**config.mk**
```make
export PLATFORM = asap7
export DESIGN_NAME = pwm_bank
export DESIGN_NICKNAME = d
export VERILOG_FILES = /design/src/rtl/synth_pkg.sv /design/src/rtl/pwm_channel.sv /design/src/rtl/pwm_bank.sv
export SDC_FILE = /design/constraint.sdc
export NUM_CORES = 1
export LEC_CHECK = 0
export BUFFER_PORTS_ARGS = -buffer_cell BUFx2_ASAP7_75t_R
export CAP_MARGIN = 10
export CELL_PAD_IN_SITES_DETAIL_PLACEMENT = 1
export CELL_PAD_IN_SITES_GLOBAL_PLACEMENT = 1
export CORE_AREA = 1 1 18.5 18.7
export CORNER = BC
export DETAILED_ROUTE_END_ITERATION = 10
export DIE_AREA = 0 0 19.5 19.7
export GPL_ROUTABILITY_DRIVEN = 0
export PLACE_DENSITY_LB_ADDON = 0.1
export SLEW_MARGIN = 20
export SYNTH_ARGS = -nofsm -noshare
export SYNTH_HDL_FRONTEND = slang
export SYNTH_SLANG_ARGS = --single-unit
```
**constraint.sdc**
```tcl
# times in ps, capacitances in fF
create_clock -name clk_io -period 260 [get_ports clk_io]
set_input_delay 26 -clock clk_io [delete_from_list [all_inputs] [get_ports clk_io]]
set_output_delay 26 -clock clk_io [all_outputs]
set_load 2 [all_outputs]
```
**src/rtl/synth_pkg.sv**
```systemverilog
// rtl/synth_pkg.sv - register map constants shared by the PWM bank
//
// Purpose: register offsets, CTRL field positions and the readback-zero
// constant, so decode and readback agree on a single definition.
// Ports: none (package).
package synth_pkg;

  // DUTY[i] sits at DUTY_BASE + i; CTRL follows the last channel.
  localparam int DUTY_BASE = 0;

  localparam int CTRL_EN_BIT      = 0;
  localparam int CTRL_STAGGER_BIT = 1;
  localparam int CTRL_PRE_LSB     = 8;
  localparam int CTRL_PRE_W       = 8;

  localparam logic [15:0] RD_ZERO = 16'h0000;

  function automatic int ctrl_offset(input int channels);
    return DUTY_BASE + channels;
  endfunction

endpackage

```
**src/rtl/pwm_channel.sv**
```systemverilog
// rtl/pwm_channel.sv - one PWM channel: double-buffered duty and registered compare
//
// Purpose: holds the bus-written staging duty and the active duty used by the
// compare, applies the stagger phase offset and registers the PWM output.
// Ports:
//   clk_io, reset_io  clock, asynchronous active-low reset
//   en                output enable (low forces pwm to 0)
//   load              active duty reloads this cycle (wrap or disabled)
//   wr_en, wr_data    bus write to this channel's DUTY register
//   cnt               shared period counter
//   stagger           apply the per-channel phase offset
//   phase_step        counter offset between adjacent channels
//   staging           staging duty, for readback
//   pwm               registered PWM output
module pwm_channel #(
  parameter int WIDTH = 8,
  parameter int INDEX = 0
) (
  input  logic             clk_io,
  input  logic             reset_io,
  input  logic             en,
  input  logic             load,
  input  logic             wr_en,
  input  logic [WIDTH-1:0] wr_data,
  input  logic [WIDTH-1:0] cnt,
  input  logic             stagger,
  input  logic [WIDTH-1:0] phase_step,
  output logic [WIDTH-1:0] staging,
  output logic             pwm
);

  localparam logic [WIDTH-1:0] IDX = WIDTH'(INDEX);

  logic [WIDTH-1:0] active;
  logic [WIDTH-1:0] cnt_i;

  // Offset add wraps naturally at WIDTH bits, giving the modulo.
  always_comb begin
    cnt_i = cnt;
    if (stagger) cnt_i = cnt + IDX * phase_step;
  end

  always_ff @(posedge clk_io or negedge reset_io) begin
    if (!reset_io) begin
      staging <= '0;
      active  <= '0;
      pwm     <= 1'b0;
    end else begin
      if (wr_en) staging <= wr_data;
      // Write-through: a DUTY write landing on a load edge goes straight to
      // active so it is not deferred by a whole period.
      if (load) active <= wr_en ? wr_data : staging;
      pwm <= en && (cnt_i < active);
    end
  end

endmodule

```
**src/rtl/pwm_bank.sv**
```systemverilog
// rtl/pwm_bank.sv - multi-channel PWM generator with shared prescaled counter
//
// Purpose: decodes a bus register window (DUTY[0..CHANNELS-1], CTRL), runs
// the prescaler and period counter, and drives CHANNELS PWM outputs with
// period-boundary duty updates and optional phase staggering.
// Ports:
//   clk_io           clock
//   reset_io         asynchronous active-low reset
//   addr_in          bus address
//   data_in          bus write data
//   wr_en_in         write strobe
//   rd_data_out      registered readback of the register at addr_in
//   pwm_out          PWM outputs, bit i is channel i
//   period_tick_out  one-cycle pulse after each counter wrap
module pwm_bank
  import synth_pkg::*;
#(
  parameter int                CHANNELS  = 8,
  parameter int                WIDTH     = 8,
  parameter int                ADDR_W    = 10,
  parameter logic [ADDR_W-1:0] BASE_ADDR = 'h3F0
) (
  input  logic                clk_io,
  input  logic                reset_io,
  input  logic [ADDR_W-1:0]   addr_in,
  input  logic [15:0]         data_in,
  input  logic                wr_en_in,
  output logic [15:0]         rd_data_out,
  output logic [CHANNELS-1:0] pwm_out,
  output logic                period_tick_out
);

  localparam int               CTRL_OFF   = ctrl_offset(CHANNELS);
  localparam logic [WIDTH-1:0] PHASE_STEP = WIDTH'((1 << WIDTH) / CHANNELS);

  logic                  en;
  logic                  stagger;
  logic [CTRL_PRE_W-1:0] pre;
  logic [CTRL_PRE_W-1:0] pc;
  logic [WIDTH-1:0]      cnt;

  logic        in_win;
  logic [31:0] off;
  logic        hit_ctrl;
  logic        ctrl_wr;
  logic        next_en;
  logic        out_en;
  logic        tick;
  logic        wrap;
  logic        load_all;
  logic [15:0] rd_next;
  logic [15:0] ctrl_rd;

  logic [WIDTH-1:0] staging [CHANNELS];

  always_comb begin
    in_win   = (addr_in >= BASE_ADDR);
    off      = 32'(addr_in - BASE_ADDR);
    hit_ctrl = in_win && (off == 32'(CTRL_OFF));
    ctrl_wr  = wr_en_in && hit_ctrl;
    next_en  = ctrl_wr ? data_in[CTRL_EN_BIT] : en;
    // Enabling waits for the CTRL register so the first compare sees cnt=0;
    // disabling takes effect on the writing edge so no extra cycle leaks out.
    out_en   = en && next_en;
    tick     = en && (pc >= pre);
    wrap     = tick && (cnt == {WIDTH{1'b1}});
    // While disabled, active tracks staging so enabling uses the latest duties.
    load_all = !en || wrap;
  end

  always_comb begin
    ctrl_rd                                     = RD_ZERO;
    ctrl_rd[CTRL_EN_BIT]                        = en;
    ctrl_rd[CTRL_STAGGER_BIT]                   = stagger;
    ctrl_rd[CTRL_PRE_LSB +: CTRL_PRE_W]         = pre;
    rd_next = RD_ZERO;
    if (hit_ctrl) rd_next = ctrl_rd;
    for (int i = 0; i < CHANNELS; i++) begin
      if (in_win && (off == 32'(DUTY_BASE + i))) rd_next = 16'(staging[i]);
    end
  end

  always_ff @(posedge clk_io or negedge reset_io) begin
    if (!reset_io) begin
      en              <= 1'b0;
      stagger         <= 1'b0;
      pre             <= '0;
      pc              <= '0;
      cnt             <= '0;
      period_tick_out <= 1'b0;
      rd_data_out     <= RD_ZERO;
    end else begin
      if (ctrl_wr) begin
        en      <= data_in[CTRL_EN_BIT];
        stagger <= data_in[CTRL_STAGGER_BIT];
        pre     <= data_in[CTRL_PRE_LSB +: CTRL_PRE_W];
      end
      if (!en) begin
        pc  <= '0;
        cnt <= '0;
      end else if (tick) begin
        pc  <= '0;
        cnt <= cnt + 1'b1;
      end else begin
        pc  <= pc + 1'b1;
      end
      period_tick_out <= wrap && next_en;
      rd_data_out     <= rd_next;
    end
  end

  for (genvar i = 0; i < CHANNELS; i++) begin : g_ch
    logic duty_wr;
    assign duty_wr = wr_en_in && in_win && (off == 32'(DUTY_BASE + i));

    pwm_channel #(
      .WIDTH(WIDTH),
      .INDEX(i)
    ) u_ch (
      .clk_io    (clk_io),
      .reset_io  (reset_io),
      .en        (out_en),
      .load      (load_all),
      .wr_en     (duty_wr),
      .wr_data   (data_in[WIDTH-1:0]),
      .cnt       (cnt),
      .stagger   (stagger),
      .phase_step(PHASE_STEP),
      .staging   (staging[i]),
      .pwm       (pwm_out[i])
    );
  end

endmodule
```
Word level (Yosys, flattened, before mapping)
Index checks and enable logic that the tools add are counted.
{ "word_totals": {"ff_bits": 179, "in_bits": 29, "output_inout_bits": 25, "wordCells": 124} }
{ "op_classes": {"add_sub_neg": 10, "order_cmp": 10, "eq_ne": 10, "mux": 29, "reduce_logical": 34} }
{ "op_table": {"columns": ["operator", "count"], "rows": [
  ["$mux W8", 19],
  ["$mux W16", 9],
  ["$eq A32 B3 Y1 const B", 4],
  ["$eq A32 B2 Y1 const B", 2],
  ["$lt A8 B8 Y1", 8],
  ["$add A8 B8 Y8 const B", 4],
  ["$eq A32 B1 Y1 const B", 1],
  ["$eq A32 B4 Y1 const B", 1],
  ["$logic_not A32 Y1", 1],
  ["$logic_and A1 B1 Y1", 31],
  ["$add A8 B1 Y8 const B", 2],
  ["$add A8 B7 Y8 const B", 2],
  ["$sub A10 B10 Y11 const B", 1],
  ["$ge A10 B10 Y1 const B", 1],
  ["$add A8 B6 Y8 const B", 1],
  ["$eq A8 B8 Y1 const B", 1],
  ["$ge A8 B8 Y1", 1],
  ["$ne A2 B1 Y1 const B", 1],
  ["$logic_not A1 Y1", 1],
  ["$logic_or A1 B1 Y1", 1],
  ["$mux W1", 1]
]} }

Logic depth before layout (Yosys ltp)
Gate-level depths: netlist (run 1).
{ "depth": {"word_depth": 12, "depth_mapped": 10} }

Modules after synthesis
A second synthesis (run 1) with hierarchy kept.
{ "unflattened": {"hier_cells": 1514, "area_unflattened_um2": 198.448} }
{ "by_module_without_submodules": {"columns": ["module", "n_inst", "cells_each", "area_per_inst_um2", "seq_area_each_um2"], "rows": [
  ["pwm_bank", 1, 311, 40.605, 16.300],
  ["pwm_channel (g_ch[7].u_ch)", 1, 186, 23.211, 6.444],
  ["pwm_channel (g_ch[5].u_ch)", 1, 169, 22.439, 6.444],
  ["pwm_channel (g_ch[1].u_ch)", 1, 167, 21.112, 6.444],
  ["pwm_channel (g_ch[2].u_ch)", 1, 161, 20.456, 6.444],
  ["pwm_channel (g_ch[3].u_ch)", 1, 145, 19.318, 6.444],
  ["pwm_channel (g_ch[6].u_ch)", 1, 147, 19.289, 6.444],
  ["pwm_channel (g_ch[4].u_ch)", 1, 137, 18.429, 6.444],
  ["pwm_channel (g_ch[0].u_ch)", 1, 91, 13.589, 6.444]
]} }

Least setup slack after synthesis (run 1)
No wires, ideal clock.
{ "synth_timing": {"path_type": "register to register", "startpoint": "register pre[6]", "endpoint": "register cnt[7]", "setup_time_ps": 14.6, "arrival_ps": 226.5, "t_required_ps": 245.4, "path_slack_ps": 18.8, "stages_incl_launch_ff": 10, "period_less_slack_ps": 241.2, "cell_sequence": "DFFASRHQNx1 INVx1 AO22x1 AO221x1 AO221x2 AO21x1 BUFx3 OR4x1 XNOR2x2 AND2x2"} }
{ "synth_between": {"elab_chain_len": 3} }
{ "synth_lines": {"columns": ["element", "line", "text"], "rows": [
  ["start, declared", "pwm_bank.sv:38", "logic [CTRL_PRE_W-1:0] pre;"],
  ["start signal, assigned", "pwm_bank.sv:96", "pre <= data_in[CTRL_PRE_LSB +: CTRL_PRE_W];"],
  ["$ge A8 B8 Y1", "pwm_bank.sv:65", "tick = en && (pc >= pre);"],
  ["$logic_and A1 B1 Y1", "pwm_bank.sv:65", null],
  ["$ne A2 B1 Y1 (no source line)", null, null],
  ["end signal, assigned", "pwm_bank.sv:103", "cnt <= cnt + 1'b1;"],
  ["end, declared", "pwm_bank.sv:40", "logic [WIDTH-1:0] cnt;"]
]} }
No other way between the ends.
A chain may end at the register's enable or synchronous reset.

Worst setup path after layout (run 1)
{ "layout_timing": {"startpoint": "register pc[6]", "endpoint": "register g_ch[2].u_ch.active[0]"} }
{ "layout_between": {"elab_chain_len": 4} }
{ "layout_lines": {"columns": ["element", "line", "text"], "rows": [
  ["start, declared", "pwm_bank.sv:39", "logic [CTRL_PRE_W-1:0] pc;"],
  ["start signal, assigned", "pwm_bank.sv:105", "pc <= pc + 1'b1;"],
  ["$ge A8 B8 Y1", "pwm_bank.sv:65", null],
  ["$logic_and A1 B1 Y1", "pwm_bank.sv:65", null],
  ["$logic_and A1 B1 Y1", "pwm_bank.sv:66", "wrap = tick && (cnt == {WIDTH{1'b1}});"],
  ["$logic_or A1 B1 Y1", "pwm_bank.sv:68", "load_all = !en || wrap;"],
  ["end signal, assigned", "pwm_channel.sv:52", "if (load) active <= wr_en ? wr_data : staging;"],
  ["end, declared", "pwm_channel.sv:34", "logic [WIDTH-1:0] active;"]
]} }
No other way between the ends.

==> impl_metrics.csv, run 1 <==
group,metric,value,unit
outcome,run_status,"complete, no violations",
synthesis,synth_cell_type_count,44,
power,p_int,0.00187,W
power,netSwitchingFraction,30.5,%
worst_setup_path,worstPathCellList,"AO22x1 -> AO221x1 -> AO221x2 -> AO21x2 -> OA31x2 -> BUFx6f -> AND2x4 -> AO21x2",
worst_setup_path,max_stage_delay,51,ps
worst_setup_path,worst_ep_required_time,318,ps
global_routing,first_global_vias,8786,
worst_setup_path,setup.worst_path.end,"g_ch[2].u_ch.active[0]",
route,detailroute.wirelength.m4,204,µm
route,vias_per_cell,7.10,
worst_setup_path,critPathLaunchType,"flip-flop",
timing,finalSetupViolations,0,
worst_setup_path,critical_path_arrival,314,ps
timing,min_period_over_period,98.5,%
global_routing,grt_max_degree,49,
route,drt_first_iter_violations,247,
worst_setup_path,timing.reg2reg.setup_slack,4,ps
synthesis,ys_warn_count,1,
global_routing,globalRoute.totalOverflow,0,
synthesis,synth_area,136,µm²
placement,detailed_place_hpwl,2390,µm
power,comb_power_share,23.9,%
power,vdd_drop_max,0.00614,V
worst_setup_path,worst_path_dominant_cell_family,"compound AO/OA/AOI/OAI gates",
timing,timing.fmax,3.90,GHz
power,pwr_density_cell,16800,nW/µm²
clock_tree,clockRootBuffer,"BUFx4_ASAP7_75t_R",
hold_path,holdCritPathClass,"in2reg",
worst_setup_path,crit_fanout,31,
worst_setup_path,r2r-start,"pc[6]",
timing,timing.final.hold_violations,0,
timing,grt_setup_unrepaired,"no",
synthesis,postSynth.asyncResetShare,100,%
floorplan,placement_rows,65,
final_layout,layout_nets,1225,
synthesis,ys_seq_elements,179,
final_layout,layout-drive-gt1-share,35.0,%
final_layout,fin_area,160,µm²
placement,buffer_ports.inserted,53,
floorplan,num_ports,54,
timing,finalSetupTns,0,ps
job,timing.max_cap.violations,0,
worst_setup_path,timing.critical_path.depth,8,
route,drt-m2-wl,1280,µm
power,share_clk_of_total_power,33.4,%
power,switching_pwr,0.000819,W
clock_tree,clk_transition_reported_paths,15,ps
power,seq_power_share,42.7,%
floorplan,floorplan.die_area,384,µm²
route,routed_wirelength,3270,µm
floorplan,design.core.area,306,µm²
timing,worst_slew_pin_slew,159,ps
final_layout,layout-area-overhead-vs-synth,17.5,%
final_layout,num_antenna_cells,0,
floorplan,start_util,44.5,%
clock_tree,htreeDepth,4,
route,drtAntennaViolNets,0,
timing,fin_worst_skew,4.81,ps
timing,slew_headroom,50.3,%
clock_tree,cts.sink_count,179,
route,routed-wl-m3,1730,µm
route,iteration_count_of_the_initial_detailed_routing_pass,4,
power,p_leak,90.3,nW
route,route.detailed.drc,0,
synthesis,syn-mean-instance-area,0.150,µm²
global_routing,grt_usage,10.6,%
placement,post_dp_cell_area,151,µm²
floorplan,die_x_extent,19.5,µm
placement,dp_cells,1259,
route,detailroute.via_count,9494,
worst_setup_path,worst_reg2reg_endpoint,"g_ch[2].u_ch.active[0]",
timing,layout_min_cycle_time,256,ps
clock_tree,tritoncts_clock_tree,"built",
worst_setup_path,worstRegToRegCells,8,
route,wl_per_cell,2.44,µm
worst_setup_path,sort_of_element_at_the_end_of_the_critical_path,"flip-flop",
worst_setup_path,worst_setup_path_startpoint,"pc[6]",
synthesis,ys_seq_area_share,49.9,%
synthesis,postSynthCellCount,909,
worst_setup_path,worst_path_most_repeated_cell,"AO21x2_ASAP7_75t_R",
final_layout,fin_cells,1338,
clock_tree,cts-buffers-inserted,17,
timing,finalMaxSlewViolations,0,
worst_setup_path,cp_num_buf_inv,1,
global_routing,grt_pass1_wl,4980,µm
floorplan,die_h,19.7,µm
clock_tree,clockBufferDepth,2,
worst_setup_path,crit_path_top_delay_cell,"DFFASRHQNx1_ASAP7_75t_R",
synthesis,ys.flop_type,"DFFASRHQNx1_ASAP7_75t_R",
worst_setup_path,criticalPathCategory,"reg2reg",
clock_tree,clk-insertion-delay-late,65,ps
## cells in the final DEF, fill, tap and decap left out, types with 5 or more instances in the layout
master	instances
DFFASRHQNx1_ASAP7_75t_R	179
TIEHIx1_ASAP7_75t_R	179
NAND2x1_ASAP7_75t_R	108
BUFx2_ASAP7_75t_R	99
AO21x1_ASAP7_75t_R	92
OA21x2_ASAP7_75t_R	91
INVx1_ASAP7_75t_R	82
AND2x2_ASAP7_75t_R	56
NOR2x1_ASAP7_75t_R	46
BUFx3_ASAP7_75t_R	42
OR3x1_ASAP7_75t_R	23
AND3x1_ASAP7_75t_R	23
MAJx2_ASAP7_75t_R	20
BUFx10_ASAP7_75t_R	16
OA211x2_ASAP7_75t_R	14
OR2x2_ASAP7_75t_R	13
AO221x1_ASAP7_75t_R	13
OAI21x1_ASAP7_75t_R	12
OA22x2_ASAP7_75t_R	8
BUFx6f_ASAP7_75t_R	8
AO22x1_ASAP7_75t_R	7
XNOR2x2_ASAP7_75t_R	7
OA222x2_ASAP7_75t_R	6
AO21x2_ASAP7_75t_R	6
XOR2x2_ASAP7_75t_R	5
## tightest hold or removal path, stage by stage
cell                delay [ps]
BUFx2_ASAP7_75t_R           10
BUFx2_ASAP7_75t_R           12
BUFx2_ASAP7_75t_R           14
OA21x2_ASAP7_75t_R          20
## area by class of cell
type	instances	area, µm²
fillers	2057	146
flip-flops and latches	179	67.9
multi-input cells	586	59.2
repair buffers	151	12.4
tie cells	179	7.83
clock buffers	22	4.36
well taps	130	3.79
inverters	82	3.59
clock inverters	9	0.802
## power by group through the flow
stage / logic [W] / registers [W] / clock network, W
after floorplan: 0.000520 / 0.00115 / 0
after global placement: 0.000611 / 0.00117 / 0
after detailed placement: 0.000619 / 0.00117 / 0
after CTS: 0.000634 / 0.00115 / 0.000911
after global routing: 0.000674 / 0.00116 / 0.000939
final: 0.000643 / 0.00115 / 0.000896
## synthesized netlist by cell type (4+ instances only)
cell type | n | share of area (%)
NAND2x1_ASAP7_75t_R | 108 | 6.9
AO22x1_ASAP7_75t_R | 7 | 0.68
BUFx6f_ASAP7_75t_R | 6 | 0.64
BUFx2_ASAP7_75t_R | 40 | 2.1
OAI21x1_ASAP7_75t_R | 12 | 1.0
MAJx2_ASAP7_75t_R | 20 | 1.9
BUFx4f_ASAP7_75t_R | 5 | 0.43
AO221x1_ASAP7_75t_R | 13 | 1.4
AND2x2_ASAP7_75t_R | 57 | 3.7
AO21x1_ASAP7_75t_R | 93 | 6.0
AOI21x1_ASAP7_75t_R | 4 | 0.34
DFFASRHQNx1_ASAP7_75t_R | 179 | 50
NOR2x1_ASAP7_75t_R | 46 | 3.0
XNOR2x2_ASAP7_75t_R | 7 | 0.83
OA21x2_ASAP7_75t_R | 91 | 6.8
OA211x2_ASAP7_75t_R | 14 | 1.2
XOR2x2_ASAP7_75t_R | 5 | 0.59
OR2x2_ASAP7_75t_R | 13 | 0.84
AO21x2_ASAP7_75t_R | 5 | 0.38
OA222x2_ASAP7_75t_R | 6 | 0.77
INVx1_ASAP7_75t_R | 82 | 2.6
OAI22x1_ASAP7_75t_R | 4 | 0.43
OA22x2_ASAP7_75t_R | 8 | 0.86
BUFx3_ASAP7_75t_R | 9 | 0.58
OR3x1_ASAP7_75t_R | 23 | 1.5
AND3x1_ASAP7_75t_R | 23 | 1.5
## worst min-delay path by stage
stage / end / cells past startpoint / startpoint
after floorplan: cnt[0] / 0 / reset_io
after global placement: g_ch[4].u_ch.active[4] / 1 / g_ch[4].u_ch.active[4]
after detailed placement: rd_data_out[2] / 1 / g_ch[7].u_ch.staging[2]
after CTS: g_ch[2].u_ch.active[3] / 3 / reset_io
after global routing: g_ch[0].u_ch.staging[7] / 4 / data_in[7]
final: g_ch[0].u_ch.staging[7] / 4 / data_in[7]
## stage by stage
stage               worst slack (ps)  total power [W]  hold slack, ps  util [%]
global route                  0.0999          0.00277            4.86      52.2
CTS                             1.45          0.00269           0.424      52.1
floorplan                       18.8          0.00167            9.10         -
detailed placement              7.80          0.00179            40.0      49.3
global placement                10.2          0.00178            39.6      49.3
finish                          3.87          0.00269            6.45      52.2
## cells by family after synthesis
logic type      share of synthesized area (%)
simple gates                             18.5
compound gates                           21.6
flops                                    49.9
buf+inv                                  6.62
fa+ha+maj                                1.93
xor+xnor                                 1.41
other cells                            0.0321
## state kept, by name, summed over array words and instances, names as in the netlist
signal             count
g_ch.u_ch.active      64
g_ch.u_ch.staging     64
rd_data_out           16
cnt                    8
g_ch.u_ch.pwm          8
pc                     8
pre                    8
en                     1
period_tick_out        1
stagger                1
## per-layer routing
metal  global-route usage, %  up-vias  part of all wire [%]
M7                         0        -                     0
M6                         0        0                     0
M5                      2.10        0                   1.7
M4                      1.89       53                   6.2
M3                      23.0      438                    53
M2                      24.3     5563                    39
M1                         -     3440                     -
## repair_timing
action / in CTS / in global routing
resized for setup: 0 / 5
setup buffers: 0 / 1
endpoints found under the hold margin: 122 / 3
endpoints found under the setup margin: 0 / 19
hold buffers: 46 / 1
No activity file was read; power rests on OpenSTA's default activity.
==> run 2, diff against run 1 <==
Settings changed: ABC_AREA set to 1, CORE_AREA 1 1 18.5 18.7 to 1 1 19 19.2, DIE_AREA 0 0 19.5 19.7 to 0 0 20 20.2.
Clock period 260 ps to 250 ps, I/O delays scaled along.
==> impl_metrics.csv, run 2 <==
group,metric,value,unit
global_routing,grt_usage,10.2,%
hold_path,holdCritPathClass,"in2async",
worst_setup_path,worst_reg2reg_endpoint,"g_ch[7].u_ch.active[3]",
synthesis,postSynth.asyncResetShare,100,%
synthesis,synth_cell_type_count,42,
power,post-layout-total-power,0.00270,W
worst_setup_path,worst_ep_required_time,297,ps
outcome,run_status,"complete, no violations",
floorplan,placement_rows,67,
timing,timing.fmax,4.09,GHz
worst_setup_path,crit_fanout,12,
final_layout,fin_area,167,µm²
final_layout,num_antenna_cells,0,
clock_tree,tritoncts_clock_tree,"built",
placement,dp_cells,1346,
worst_setup_path,timing.reg2reg.setup_slack,6,ps
route,drtAntennaViolNets,0,
route,iteration_count_of_the_initial_detailed_routing_pass,4,
synthesis,post_synth_main_area_contributors,"DFFASRHQNx1_ASAP7_75t_R 47%, OAI21x1_ASAP7_75t_R 8.0%, NAND2x1_ASAP7_75t_R 7.9%",
timing,finalSetupTns,0,ps
power,netSwitchingFraction,31.1,%
final_layout,layout-area-overhead-vs-synth,16.6,%
final_layout,postLayoutCoreUtil,51.6,%
power,comb_power_share,20.6,%
final_layout,reg_top3,"g_ch.u_ch.active (64), g_ch.u_ch.staging (64), rd_data_out (16)",
global_routing,grt_pass1_wl,5060,µm
power,seq_power_share,45.4,%
global_routing,globalRoute.totalOverflow,0,
global_routing,grt_max_degree,61,
power,p_int,0.00186,W
power,switching_pwr,0.000840,W
timing,min_period_over_period,97.8,%
job,timing.max_cap.violations,0,
timing,slew_headroom,39.5,%
route,routed_wirelength,3360,µm
placement,post_dp_cell_area,158,µm²
timing,grt_setup_unrepaired,"no",
timing,timing.final.hold_violations,0,
global_routing,first_global_vias,8985,
floorplan,design.core.area,324,µm²
worst_setup_path,r2r-start,"cnt[0]",
synthesis,netlist.top_cell.by_area,"DFFASRHQNx1_ASAP7_75t_R",
timing,finalMaxSlewViolations,0,
power,pwr_density_cell,16200,nW/µm²
power,share_clk_of_total_power,34.1,%
worst_setup_path,sort_of_element_at_the_end_of_the_critical_path,"flip-flop",
synthesis,synth_area,144,µm²
timing,finalSetupViolations,0,
synthesis,ys_seq_area_share,47.3,%
final_layout,num-fill-cells,2243,
floorplan,die_x_extent,20,µm
worst_setup_path,critical_path_arrival,292,ps
worst_setup_path,worstRegToRegCells,12,
worst_setup_path,critPathLaunchType,"flip-flop",
timing,worst_slew_pin_slew,194,ps
floorplan,start_util,44.3,%
power,p_leak,92.0,nW
floorplan,floorplan.die_area,404,µm²
synthesis,ys.flop_type,"DFFASRHQNx1_ASAP7_75t_R",
clock_tree,clockRootBuffer,"BUFx4_ASAP7_75t_R",
power,vdd_drop_max,0.00564,V
timing,fin_worst_skew,4.92,ps
placement,detailed_place_hpwl,2510,µm
placement,buffer_ports.inserted,53,
synthesis,postSynthCellCount,991,
clock_tree,cts-buffers-inserted,17,
final_layout,layout_common_cells,"179 x DFFASRHQNx1_ASAP7_75t_R, 179 x TIEHIx1_ASAP7_75t_R, 138 x INVx1_ASAP7_75t_R",
route,detailroute.via_count,9667,
synthesis,synth.cells.most_frequent,"179 x DFFASRHQNx1_ASAP7_75t_R, 138 x INVx1_ASAP7_75t_R, 129 x NAND2x1_ASAP7_75t_R, 114 x AO21x1_ASAP7_75t_R, 99 x OAI21x1_ASAP7_75t_R",
clock_tree,cts.sink_count,179,
route,vias_per_cell,6.76,
clock_tree,clk-insertion-delay-late,65,ps
final_layout,layout-drive-gt1-share,21.4,%
timing,layout_min_cycle_time,244,ps
clock_tree,htreeDepth,4,
synthesis,ys_seq_elements,179,
synthesis,syn-mean-instance-area,0.145,µm²
floorplan,num_ports,54,
route,drt_first_iter_violations,207,
synthesis,yosys_top_cell_area_share,47.3,%
synthesis,ys_warn_count,1,
floorplan,die_h,20.2,µm
clock_tree,clk_transition_reported_paths,14,ps
route,wl_per_cell,2.35,µm
route,route.detailed.drc,0,
clock_tree,clockBufferDepth,2,
final_layout,layout_nets,1313,
synthesis,yosysMostFrequentCell,"DFFASRHQNx1_ASAP7_75t_R",
final_layout,fin_cells,1429,
worst_setup_path,criticalPathCategory,"reg2reg",
-- run 2: cell count changes after synthesis, sizes merged, moves of 23 or more --
cell,change
NAND2,+33
OAI21,+87
AND2,-45
OR3,-24
OA21,-82
NOR2,+56
INV,+65
AO21,+23
-- run 2: stage by stage --
stage          setup WS, ps  hold slack (ps)
2_1_floorplan          26.7             8.10
3_3_place_gp           14.8             38.0
3_5_place_dp           12.7             38.4
4_1_cts                7.09            0.174
5_1_grt              0.0985            0.467
6_report               5.53             3.96
-- run 2: layer usage --
layer	track usage (%)	up-vias	wire, µm
M3	21.8	388	1760
M4	1.90	63	207
M5	2.66	0	85
M1	-	3609	-
M2	23.2	5607	1310
M6	0	0	0
M7	0	-	0
-- run 2: area by class of cell --
class / instances / area [µm²] / area share (%)
sequential: 179 / 67.9 / 40.5
clock inverter: 2 / 0.175 / 0.105
timing repair buffer: 144 / 12.2 / 7.29
tie: 179 / 7.83 / 4.68
inverter: 147 / 6.68 / 3.99
tap: 134 / 3.91 / 2.33
multi-input combinational: 616 / 63.9 / 38.2
clock buffer: 28 / 4.86 / 2.90
-- run 2: cell families (layout without fill, tap and decap cells) --
group | after synthesis | after routing | share of synthesized area [%]
other | 1 | 179 | 0.0305
xor gates and xnor gates | 9 | 9 | 1.01
buffers and inverters | 195 | 321 | 8.23
AOI/OAI and AO/OA | 314 | 314 | 24.1
and+or+nand+nor | 288 | 288 | 18.9
adders and majority gates | 5 | 5 | 0.457
DFF | 179 | 179 | 47.3
-- run 2: power groups by stage --
stage                     sequential [W]  combinational, W  clock (W)
final                            0.00123          0.000556   0.000921
after CTS                        0.00123          0.000556   0.000932
after detailed placement         0.00125          0.000539          0
after global placement           0.00125          0.000532          0
after floorplan                  0.00123          0.000461          0
after global routing             0.00124          0.000587   0.000966
-- run 2: critical path: stages, from the launching register on --
cell and delay, ps:
DFFASRHQNx1_ASAP7_75t_R 50, NOR2x2_ASAP7_75t_R 14, NAND2x2_ASAP7_75t_R 10, NOR2x2_ASAP7_75t_R 12
NAND2x2_ASAP7_75t_R 10, INVx2_ASAP7_75t_R 9, AND3x2_ASAP7_75t_R 22, NAND2x1_ASAP7_75t_R 8
OAI21x1_ASAP7_75t_R 24, BUFx6f_ASAP7_75t_R 22, BUFx6f_ASAP7_75t_R 21, NAND2x1_ASAP7_75t_R 9
NAND2x1_ASAP7_75t_R 11
-- run 2: worst max path at each step --
stage / from / slack, ps / cells past startpoint / end
after global routing: cnt[0] / 0.1 / 12 / g_ch[7].u_ch.active[3]
after floorplan: cnt[1] / 27 / 13 / g_ch[1].u_ch.active[1]
after detailed placement: cnt[0] / 13 / 12 / g_ch[7].u_ch.active[3]
final: cnt[0] / 6 / 12 / g_ch[7].u_ch.active[3]
after CTS: cnt[0] / 7 / 12 / g_ch[7].u_ch.active[3]
after global placement: cnt[0] / 15 / 11 / g_ch[1].u_ch.active[2]
-- run 2: what timing repair did --
item / CTS / global route
setup endpoints to repair: 0 / 38
endpoints found under the hold margin: 90 / 1
gates resized for setup: 0 / 0
setup buffers: 0 / 4
hold buffers: 47 / 1
==> run 3, diff against run 2 <==
Clock period 250 ps to 200 ps, I/O delays scaled along.
==> impl_metrics.csv, run 3 (synthesis gave the netlist of run 2 again) <==
group,metric,value,unit
final_layout,reg_top3,"g_ch.u_ch.active (64), g_ch.u_ch.staging (64), rd_data_out (16)",
route,routed-wl-m3,1820,µm
final_layout,layout-area-overhead-vs-synth,23.9,%
timing,fin_worst_skew,4.27,ps
global_routing,first_global_vias,9502,
final_layout,layout_common_cells,"179 x DFFASRHQNx1_ASAP7_75t_R, 179 x TIEHIx1_ASAP7_75t_R, 131 x INVx1_ASAP7_75t_R",
placement,post_dp_cell_area,165,µm²
timing,min_period_over_period,113,%
clock_tree,cts-buffers-inserted,17,
timing,layout_min_cycle_time,226,ps
clock_tree,tritoncts_clock_tree,"built",
route,route.detailed.drc,0,
worst_setup_path,crit_fanout,15,
clock_tree,clk-insertion-delay-late,65,ps
job,timing.max_cap.violations,0,
global_routing,grt_pass1_wl,5170,µm
final_layout,layout_nets,1404,
floorplan,floorplan.die_area,404,µm²
floorplan,placement_rows,67,
route,wl_per_cell,2.22,µm
timing,finalMaxSlewViolations,0,
floorplan,start_util,44.3,%
worst_setup_path,critPathLaunchType,"flip-flop",
placement,buffer_ports.inserted,53,
final_layout,layout-drive-gt1-share,27.5,%
floorplan,die_h,20.2,µm
timing,grt_setup_unrepaired,"yes",
route,detailroute.via_count,10100,
power,p_leak,106,nW
timing,worst_slew_pin_slew,135,ps
power,pwr_density_cell,19600,nW/µm²
clock_tree,htreeDepth,4,
timing,finalSetupTns,-1602,ps
route,vias_per_cell,6.62,
route,iteration_count_of_the_initial_detailed_routing_pass,3,
global_routing,grt_max_degree,42,
hold_path,holdCritPathClass,"in2reg",
clock_tree,cts.sink_count,179,
power,vdd_drop_max,0.00834,V
timing,finalSetupViolations,81,
global_routing,grt_usage,10.3,%
timing,slew_headroom,57.9,%
timing,timing.final.hold_violations,0,
route,drtAntennaViolNets,0,
global_routing,globalRoute.totalOverflow,0,
placement,dp_worst_slack,-21.5,ps
worst_setup_path,critical_path_arrival,275,ps
timing,hold_slack,3.46,ps
power,post-layout-total-power,0.00350,W
clock_tree,clockRootBuffer,"BUFx4_ASAP7_75t_R",
floorplan,die_x_extent,20,µm
clock_tree,clk_transition_reported_paths,16,ps
placement,detailed_place_hpwl,2590,µm
route,routed_wirelength,3390,µm
clock_tree,clockBufferDepth,2,
route,detailroute.wirelength.m4,199,µm
floorplan,num_ports,54,
timing,timing.fmax,4.42,GHz
floorplan,design.core.area,324,µm²
final_layout,num_antenna_cells,0,
worst_setup_path,criticalPathCategory,"reg2reg",
outcome,run_status,"finished with violations",
route,drt_first_iter_violations,198,
worst_setup_path,timing.reg2reg.setup_slack,-26,ps
timing,setup_ws,-26.0,ps
outcome,violations,"negative setup slack",
final_layout,fin_area,178,µm²
worst_setup_path,sort_of_element_at_the_end_of_the_critical_path,"flip-flop",
worst_setup_path,worst_ep_required_time,249,ps
route,drt-m2-wl,1310,µm
==> run 3: worst max-delay path, stage by stage, from the launching register on <==
cell	delay, ps
DFFASRHQNx1_ASAP7_75t_R	51
NOR2x2_ASAP7_75t_R	14
NAND2x2_ASAP7_75t_R	10
NOR2x2_ASAP7_75t_R	11
NAND2x2_ASAP7_75t_R	8
INVx2_ASAP7_75t_R	7
AND3x2_ASAP7_75t_R	21
NAND2x1_ASAP7_75t_R	8
OAI21x1_ASAP7_75t_R	16
BUFx6f_ASAP7_75t_R	21
BUFx12f_ASAP7_75t_R	19
NAND2x1_ASAP7_75t_R	10
OAI21x1_ASAP7_75t_R	6
==> run 3: final cells by class <==
| cell class | count | area, µm² |
|---|---|---|
| fill | 2271 | 146 |
| sequential | 179 | 67.9 |
| multi-input combinational | 616 | 64.1 |
| timing repair buffer | 235 | 21.7 |
| tie | 179 | 7.83 |
| inverter | 147 | 6.87 |
| clock buffer | 21 | 4.14 |
| tap | 134 | 3.91 |
| clock inverter | 11 | 1.52 |
==> run 3: through the flow <==
| step | utilization [%] | cells |
|---|---|---|
| after CTS | 54.2 | 1506 |
| after global placement | 50.8 | 1414 |
| after floorplan | - | 1169 |
| after global routing | 54.9 | 1522 |
| after detailed placement | 50.8 | 1414 |
| final | 54.9 | 1522 |
==> run 3: final timing paths <==
check,from,to,depth (start not counted)
min in group asynchronous,reset_io,rd_data_out[8],4
max,cnt[1],g_ch[3].u_ch.active[5],12
min reg2reg,g_ch[7].u_ch.staging[5],rd_data_out[5],1
max in group asynchronous,reset_io,g_ch[3].u_ch.active[7],4
min,data_in[5],g_ch[2].u_ch.staging[5],4
max reg2reg,cnt[1],g_ch[3].u_ch.active[5],12
==> run 3: power breakdown <==
part | switching (W) | internal [W]
combinational | 0.000409 | 0.000381
clock | 0.000556 | 0.000620
sequential | 0.000176 | 0.00135
==> run 3: repair_timing <==
| item | CTS | global route |
|---|---|---|
| hold buffers | 53 | 2 |
| setup buffers | 7 | 13 |
| gates resized for setup | 10 | 25 |
| endpoints found under the hold margin | 91 | 2 |
| endpoints found under the setup margin | 84 | 85 |
| pin swaps | 2 | 12 |
| cloned | 0 | 1 |
==> run 3: metal layers <==
layer	up-vias	global-route usage, %	share of wire [%]
M1	3793	-	-
M2	5820	23.5	39
M3	410	22.8	54
M4	53	1.69	5.9
M5	0	1.94	1.5
M6	0	0	0
M7	-	0	0
